==> src/rtl/eth_pkg.sv <==
// Shared Ethernet framing types and constants for the transmit/receive paths.
// Latency: n/a (types, constants and a combinational helper only).
// Backpressure: n/a.
package eth_pkg;

    typedef enum logic [2:0] {
        IDLE,
        DST,
        SRC,
        TYPE,
        PAYLOAD,
        PAD,
        FCS,
        GAP
    } eth_state_t;

    localparam int ETH_HDR_BYTES = 14;
    localparam int ETH_FCS_BYTES = 4;

    localparam logic [31:0] ETH_CRC_POLY = 32'hEDB88320;
    localparam logic [31:0] ETH_CRC_INIT = 32'hFFFFFFFF;

    // Byte idx (0 = most significant) of a MAC address, wire order.
    function automatic logic [7:0] mac_byte(input logic [47:0] mac, input logic [2:0] idx);
        logic [47:0] sh;
        sh = mac << {idx, 3'b000};
        return sh[47:40];
    endfunction

endpackage

==> src/rtl/eth_crc32_step.sv <==
// One-byte step of the reflected Ethernet CRC-32 (poly 0xEDB88320), LSB first.
// Latency: purely combinational.
// Backpressure: none; caller decides when to register the result.
module eth_crc32_step
    import eth_pkg::*;
(
    input  logic [31:0] crc_in,
    input  logic [7:0]  data_in,
    output logic [31:0] crc_out
);

    logic [31:0] c;

    // Fold the byte into the low bits, then shift out eight bits one at a time.
    always_comb begin
        c = crc_in ^ {24'h0, data_in};
        for (int i = 0; i < 8; i++) begin
            c = c[0] ? ((c >> 1) ^ ETH_CRC_POLY) : (c >> 1);
        end
        crc_out = c;
    end

endmodule

==> src/rtl/eth_frame_tx.sv <==
// Ethernet II frame serialiser: DST, SRC, TYPE, payload, zero pad, optional FCS (ETH_FRAME_TX_FCS_EN).
// Latency: first beat one cycle after start is accepted; payload byte out one cycle after its handshake.
// Backpressure: output register holds while eth_valid && !eth_ready; pay_ready only when that register can load.
module eth_frame_tx
    import eth_pkg::*;
#(
    parameter logic [47:0] SRC_MAC     = 48'h123456789ABC,
    parameter int          MIN_PAYLOAD = 46,
    parameter int          MAX_PAYLOAD = 1500,
    parameter int          LEN_W       = 11,
    parameter int          IFG_CYCLES  = 12
) (
    input  logic             clk,
    input  logic             rst_n,
    input  logic             start,
    input  logic [47:0]      dst_mac,
    input  logic [15:0]      ethertype,
    input  logic [LEN_W-1:0] payload_len,
    input  logic [7:0]       pay_data,
    input  logic             pay_valid,
    output logic             pay_ready,
    output logic [7:0]       eth_data,
    output logic             eth_valid,
    input  logic             eth_ready,
    output logic             eth_last,
    output logic             busy,
    output logic             done
);

    localparam int GAP_W = $clog2(IFG_CYCLES + 2);

    eth_state_t       state_q, state_d;
    logic [2:0]       cnt_q, cnt_d;
    logic [47:0]      dst_q, dst_d;
    logic [15:0]      type_q, type_d;
    logic [LEN_W-1:0] rem_q, rem_d;
    logic [LEN_W:0]   pad_q, pad_d;
    logic [GAP_W-1:0] gap_q, gap_d;
    logic [7:0]       eth_data_q, eth_data_d;
    logic             eth_valid_q, eth_valid_d;
    logic             eth_last_q, eth_last_d;
    logic             busy_q, busy_d;
    // Blocks start on the first IDLE cycle after the gap.
    logic             hold_q, hold_d;

    logic             load_en;
    logic             pay_fire;
    logic             to_tail;
    logic [LEN_W-1:0] len_clamp;
    logic [LEN_W:0]   pad_calc;

`ifdef ETH_FRAME_TX_FCS_EN
    logic [31:0] crc_q, crc_d;
    logic [31:0] crc_seed, crc_nxt;
    logic        crc_upd;
    logic [7:0]  fcs_byte;

    assign crc_seed = (state_q == IDLE) ? ETH_CRC_INIT : crc_q;
    assign fcs_byte = 8'((~crc_q) >> {cnt_q, 3'b000});

    eth_crc32_step u_crc (
        .crc_in  (crc_seed),
        .data_in (eth_data_d),
        .crc_out (crc_nxt)
    );

    // Accumulate CRC over every header/payload/pad byte as it enters the output register.
    always_comb begin
        crc_d = crc_upd ? crc_nxt : crc_q;
    end
`endif

    assign load_en   = !eth_valid_q || eth_ready;
    assign pay_ready = (state_q == PAYLOAD) && load_en && (rem_q != '0);
    assign pay_fire  = pay_ready && pay_valid;
    assign len_clamp = (payload_len > LEN_W'(MAX_PAYLOAD)) ? LEN_W'(MAX_PAYLOAD) : payload_len;
    assign pad_calc  = ({1'b0, len_clamp} < (LEN_W+1)'(MIN_PAYLOAD)) ?
                       ((LEN_W+1)'(MIN_PAYLOAD) - {1'b0, len_clamp}) : '0;

    // Frame sequencer: picks the next byte for the output register and advances the state.
    always_comb begin
        state_d     = state_q;
        cnt_d       = cnt_q;
        dst_d       = dst_q;
        type_d      = type_q;
        rem_d       = rem_q;
        pad_d       = pad_q;
        gap_d       = gap_q;
        eth_data_d  = eth_data_q;
        eth_valid_d = eth_valid_q;
        eth_last_d  = eth_last_q;
        busy_d      = busy_q;
        hold_d      = 1'b0;
        to_tail     = 1'b0;
`ifdef ETH_FRAME_TX_FCS_EN
        crc_upd     = 1'b0;
`endif
        case (state_q)
            IDLE: begin
                if (start && !hold_q) begin
                    dst_d       = dst_mac;
                    type_d      = ethertype;
                    rem_d       = len_clamp;
                    pad_d       = pad_calc;
                    eth_data_d  = dst_mac[47:40];
                    eth_valid_d = 1'b1;
                    eth_last_d  = 1'b0;
                    cnt_d       = 3'd1;
                    busy_d      = 1'b1;
                    state_d     = DST;
`ifdef ETH_FRAME_TX_FCS_EN
                    crc_upd     = 1'b1;
`endif
                end
            end
            DST, SRC: begin
                if (load_en) begin
                    eth_data_d  = mac_byte((state_q == DST) ? dst_q : SRC_MAC, cnt_q);
                    eth_valid_d = 1'b1;
`ifdef ETH_FRAME_TX_FCS_EN
                    crc_upd     = 1'b1;
`endif
                    if (cnt_q == 3'd5) begin
                        cnt_d   = 3'd0;
                        state_d = (state_q == DST) ? SRC : TYPE;
                    end else begin
                        cnt_d = cnt_q + 3'd1;
                    end
                end
            end
            TYPE: begin
                if (load_en) begin
                    eth_data_d  = (cnt_q == 3'd0) ? type_q[15:8] : type_q[7:0];
                    eth_valid_d = 1'b1;
`ifdef ETH_FRAME_TX_FCS_EN
                    crc_upd     = 1'b1;
`endif
                    if (cnt_q == 3'd0) begin
                        cnt_d = 3'd1;
                    end else begin
                        cnt_d = 3'd0;
                        if (rem_q != '0)      state_d = PAYLOAD;
                        else if (pad_q != '0) state_d = PAD;
                        else                  to_tail = 1'b1;
                    end
                end
            end
            PAYLOAD: begin
                if (pay_fire) begin
                    eth_data_d  = pay_data;
                    eth_valid_d = 1'b1;
                    rem_d       = rem_q - 1'b1;
`ifdef ETH_FRAME_TX_FCS_EN
                    crc_upd     = 1'b1;
`endif
                    if (rem_q == LEN_W'(1)) begin
                        if (pad_q != '0) state_d = PAD;
                        else             to_tail = 1'b1;
                    end
                end else if (load_en) begin
                    // No payload byte this cycle: let the register run dry.
                    eth_valid_d = 1'b0;
                end
            end
            PAD: begin
                if (load_en) begin
                    eth_data_d  = 8'h00;
                    eth_valid_d = 1'b1;
                    pad_d       = pad_q - 1'b1;
`ifdef ETH_FRAME_TX_FCS_EN
                    crc_upd     = 1'b1;
`endif
                    if (pad_q == (LEN_W+1)'(1)) to_tail = 1'b1;
                end
            end
`ifdef ETH_FRAME_TX_FCS_EN
            FCS: begin
                if (load_en) begin
                    eth_data_d  = fcs_byte;
                    eth_valid_d = 1'b1;
                    if (cnt_q == 3'd3) begin
                        eth_last_d = 1'b1;
                        cnt_d      = 3'd0;
                        state_d    = GAP;
                    end else begin
                        cnt_d = cnt_q + 3'd1;
                    end
                end
            end
`endif
            GAP: begin
                if (eth_valid_q) begin
                    // Last beat still pending; the gap starts once it transfers.
                    if (eth_ready) begin
                        eth_valid_d = 1'b0;
                        eth_last_d  = 1'b0;
                        gap_d       = GAP_W'(IFG_CYCLES);
                    end
                end else if (gap_q <= GAP_W'(1)) begin
                    gap_d   = '0;
                    busy_d  = 1'b0;
                    hold_d  = 1'b1;
                    state_d = IDLE;
                end else begin
                    gap_d = gap_q - 1'b1;
                end
            end
            default: state_d = IDLE;
        endcase
        if (to_tail) begin
`ifdef ETH_FRAME_TX_FCS_EN
            cnt_d      = 3'd0;
            state_d    = FCS;
`else
            eth_last_d = 1'b1;
            state_d    = GAP;
`endif
        end
    end

    // State and output registers; reset aborts any frame in flight.
    always_ff @(posedge clk or negedge rst_n) begin
        if (!rst_n) begin
            state_q     <= IDLE;
            cnt_q       <= '0;
            dst_q       <= '0;
            type_q      <= '0;
            rem_q       <= '0;
            pad_q       <= '0;
            gap_q       <= '0;
            eth_data_q  <= '0;
            eth_valid_q <= 1'b0;
            eth_last_q  <= 1'b0;
            busy_q      <= 1'b0;
            hold_q      <= 1'b0;
`ifdef ETH_FRAME_TX_FCS_EN
            crc_q       <= '0;
`endif
        end else begin
            state_q     <= state_d;
            cnt_q       <= cnt_d;
            dst_q       <= dst_d;
            type_q      <= type_d;
            rem_q       <= rem_d;
            pad_q       <= pad_d;
            gap_q       <= gap_d;
            eth_data_q  <= eth_data_d;
            eth_valid_q <= eth_valid_d;
            eth_last_q  <= eth_last_d;
            busy_q      <= busy_d;
            hold_q      <= hold_d;
`ifdef ETH_FRAME_TX_FCS_EN
            crc_q       <= crc_d;
`endif
        end
    end

    assign eth_data  = eth_data_q;
    assign eth_valid = eth_valid_q;
    assign eth_last  = eth_last_q;
    assign busy      = busy_q;
    assign done      = eth_valid_q && eth_ready && eth_last_q;

endmodule

==> config.mk <==
export PLATFORM = ihp-sg13g2
export DESIGN_NAME = eth_frame_tx
export DESIGN_NICKNAME = d
export VERILOG_FILES = /design/src/rtl/eth_pkg.sv /design/src/rtl/eth_crc32_step.sv /design/src/rtl/eth_frame_tx.sv
export SDC_FILE = /design/constraint.sdc
export NUM_CORES = 1
export LEC_CHECK = 0
export BUFFER_PORTS_ARGS = -buffer_cell sg13g2_buf_2
export CAP_MARGIN = 40
export CORE_MARGIN = 35
export CORE_UTILIZATION = 43
export DETAILED_ROUTE_END_ITERATION = 10
export GPL_TIMING_DRIVEN = 0
export PLACE_DENSITY = 0.67
export SKIP_CTS_REPAIR_TIMING = 1
export SYNTH_ARGS = -nofsm -noshare
export SYNTH_HDL_FRONTEND = slang
export SYNTH_SLANG_ARGS = --single-unit
==> constraint.sdc <==
create_clock -name clk -period 2.5 [get_ports clk]
set_input_delay 0.125 -clock clk [delete_from_list [all_inputs] [get_ports clk]]
set_output_delay 0.125 -clock clk [all_outputs]
set_load 0.02 [all_outputs]
==> run metrics <==
Area growth, synth to finish=25.2%; post-synth top area share=between 40% and 50%; Fillers=1,347; Total GRT Usage=6.65%; Worst R2R End=rem_q[5]; Max Root-Sink Buffers=2; period utilization=slightly below 80%; post-synthesis sequential area ratio=about half; GRT overflow=0; Place WS=557 ps; Setup crit start kind=register; non-filler instance count after layout=between 800 and 900; PortBufs=99; CTS Buf Count=17; DR pass1 iterations=4; clock sink total=between 100 and 150; CTS H-Tree Depth=4; gpl congestion=between 0.5 and 0.6; Tapcells=0; vias in the first global route=roughly 5,500; Layout Skew=11.7 ps; simple-gate share of the synthesized area=17.4%; core area=~25,000 µm²; unrepaired setup endpoints after global routing=no; Synth top cells by count=109 x dfrbpq_1, 82 x mux2_1, 77 x o21ai_1; reg2reg setup slack=about 560 ps; Final Max Tran Viols=0; Metal2 wire length=around 14,000 µm; mapped cell area=~11,000 µm²; CP arrival=around 2100 ps; Hold Crit Endpoint=dst_q[15]; drt drc=0; DP HPWL=between 20,000 and 25,000 µm; Post-Syn Instances=about 630; dpl cells=approximately 780; Synthesis Warnings=1; Placement Rows=41; Die W=~230 µm; predominant post-synthesis flop cell=dfrbpq_1; die area=about 53,000 µm²; HP Start=dst_mac[15]; setup ws final=approximately 560 ps; Setup TNS Final=0 ps; final WL=~28,000 µm; Synth area leader=dfrbpq_1; top cells by area, synth=dfrbpq_1 48%, mux2_1 13%, o21ai_1 6.3%; mux share of post-synthesis cell area=14.1%; initial DRC count=~240; r2r worst-path depth=11; Sequential Area=5340 µm²; Final min period=1940 ps; I/O pin cnt=slightly above 100; worst-case vdd ir drop=0.0113 V; critical path startpoint=state_q[0]; Reg clk slew, reported paths=about 30 ps; initial core utilization=between 40% and 50%; Vias per Instance=approximately 6.5; Final Hold Viols=0; WS Path Type=reg -> reg; post-synthesis xor/xnor area fraction=0.525%; Via Count=5,486; NumNets Final=approximately 930; post-route ant nets=0; clock root buffer=buf_8; slew margin rel.=82.5%; synthesized flop and latch total=109; Setup Viol. Count Final=0; maximum clock frequency=approximately 0.52 GHz; syn_nets=just over 700; Mean Syn Cell Area=17.7 µm²; hold path cells=2; Max Cap Viol=0; Compound-Gate Fraction of Synth Area=between 10% and 20%; Distinct cells, synth=38; Hold Path Class=in -> reg; CP max FO=8; max-fanout violation count=1; reg2reg start=state_q[0]; PD cells=599 nW/µm²; area of the multi-input gates=5130 µm²; Detail Route Metal4 WL=between 900 and 1000 µm; crit end category=register; most frequent cell after synthesis=dfrbpq_1; worst-skew pair later-pin latency=approximately 310 ps; main combinational cell family by area after synthesis=simple AND/OR/NAND/NOR gates; CTS tree=done; failing checks=fanout limit; n_diodes=0; Routed WL per cell=between 30 and 40 µm; first-pass GRT wire length=between 40,000 and 50,000 µm; pin count of the biggest net entering global routing=17; WP data required=2690 ps; Tightest Pin Transition=roughly 440 ps; share of post-route cells with drive strength above 1=between 10% and 20%; outcome=finished, violations left; Detail Route Metal3 WL=13,100 µm; Leakage Power=788 nW; die height=230 µm; antenna violations before repair=0
-- critical path, cell delays in order (launching register included) --
cell and delay (ps):
dfrbpq_1 180, buf_8 80, buf_4 80, buf_1 170
nor4_2 240, buf_2 160, buf_1 220, buf_2 170
buf_1 230, nand3b_1 140, o21ai_1 60, a21o_1 80
-- kinds of logic (layout without fill, tap and decap cells) --
group                     count (synthesis)  count (layout)
xor gates and xnor gates                  4               4
AOI/OAI and AO/OA                       156             156
muxes                                    84              84
buffers and inverters                    68             285
DFF                                     109             109
and+or+nand+nor                         204             204
-- worst max path at each step --
stage | depth (start not counted) | endpoint | slack (ps)
6_report | 11 | rem_q[5] | 560
5_1_grt | 8 | dst_q[41] | 410
4_1_cts | 9 | type_q[3] | 540
3_5_place_dp | 9 | type_q[3] | 560
3_3_place_gp | 1 | dst_q[29] | 770
2_1_floorplan | 9 | rem_q[1] | 1250
-- registers in the layout, indices dropped and copies added (netlist names), 3 cells and up --
| name | cells |
|---|---|
| cnt_q | 3 |
| dst_q | 48 |
| eth_data | 8 |
| gap_q | 4 |
| pad_q | 12 |
| rem_q | 11 |
| state_q | 3 |
| type_q | 16 |
-- per-layer routing --
metal   up-vias  part of all wire, %  GRT usage, %
Metal3      163                   47          11.5
Metal5        -                    0             0
Metal2     2564                   50          15.3
Metal1     2759                    -             -
Metal4        0                  3.4         0.143
-- power breakdown --
group	internal (mW)	switching (mW)
sequential	3.48	0.331
clock	0.962	0.492
combinational	1.47	1.57
total	5.91	2.39
-- area by class of cell --
class | instances | share of cell area (%)
multi-input cells | 448 | 37.0
inverters | 24 | 0.943
repair buffers | 197 | 14.6
clock inverters | 3 | 0.118
plain buffers | 44 | 3.37
clock buffers | 17 | 5.41
flip-flops and latches | 109 | 38.5
-- placed cells by master (no fill, tap or decap), types with 13 or more instances in the layout --
master and instances:
buf_2 121, dfrbpq_1 109, mux2_1 82, o21ai_1 77, buf_1 66, dlygate4sd3_1 46
nor2_1 39, nand2_1 36, a22oi_1 28, inv_1 27, a21oi_1 25, nand3_1 20
and2_1 17, buf_16 17, a21o_1 17, nor3_1 14, nand2b_1 13
-- stage by stage --
step	hold WS (ps)	power, mW	utilization, %	instance area, µm²
6_report	15.8	8.30	55.8	13900
5_1_grt	-1.64	8.70	55.8	13900
3_5_place_dp	294	6.79	49.7	12300
3_3_place_gp	291	6.59	48.1	12000
4_1_cts	-28.2	8.26	52.7	13100
2_1_floorplan	221	5.88	-	11100
Note: power is estimated with default switching activity, not from simulation.
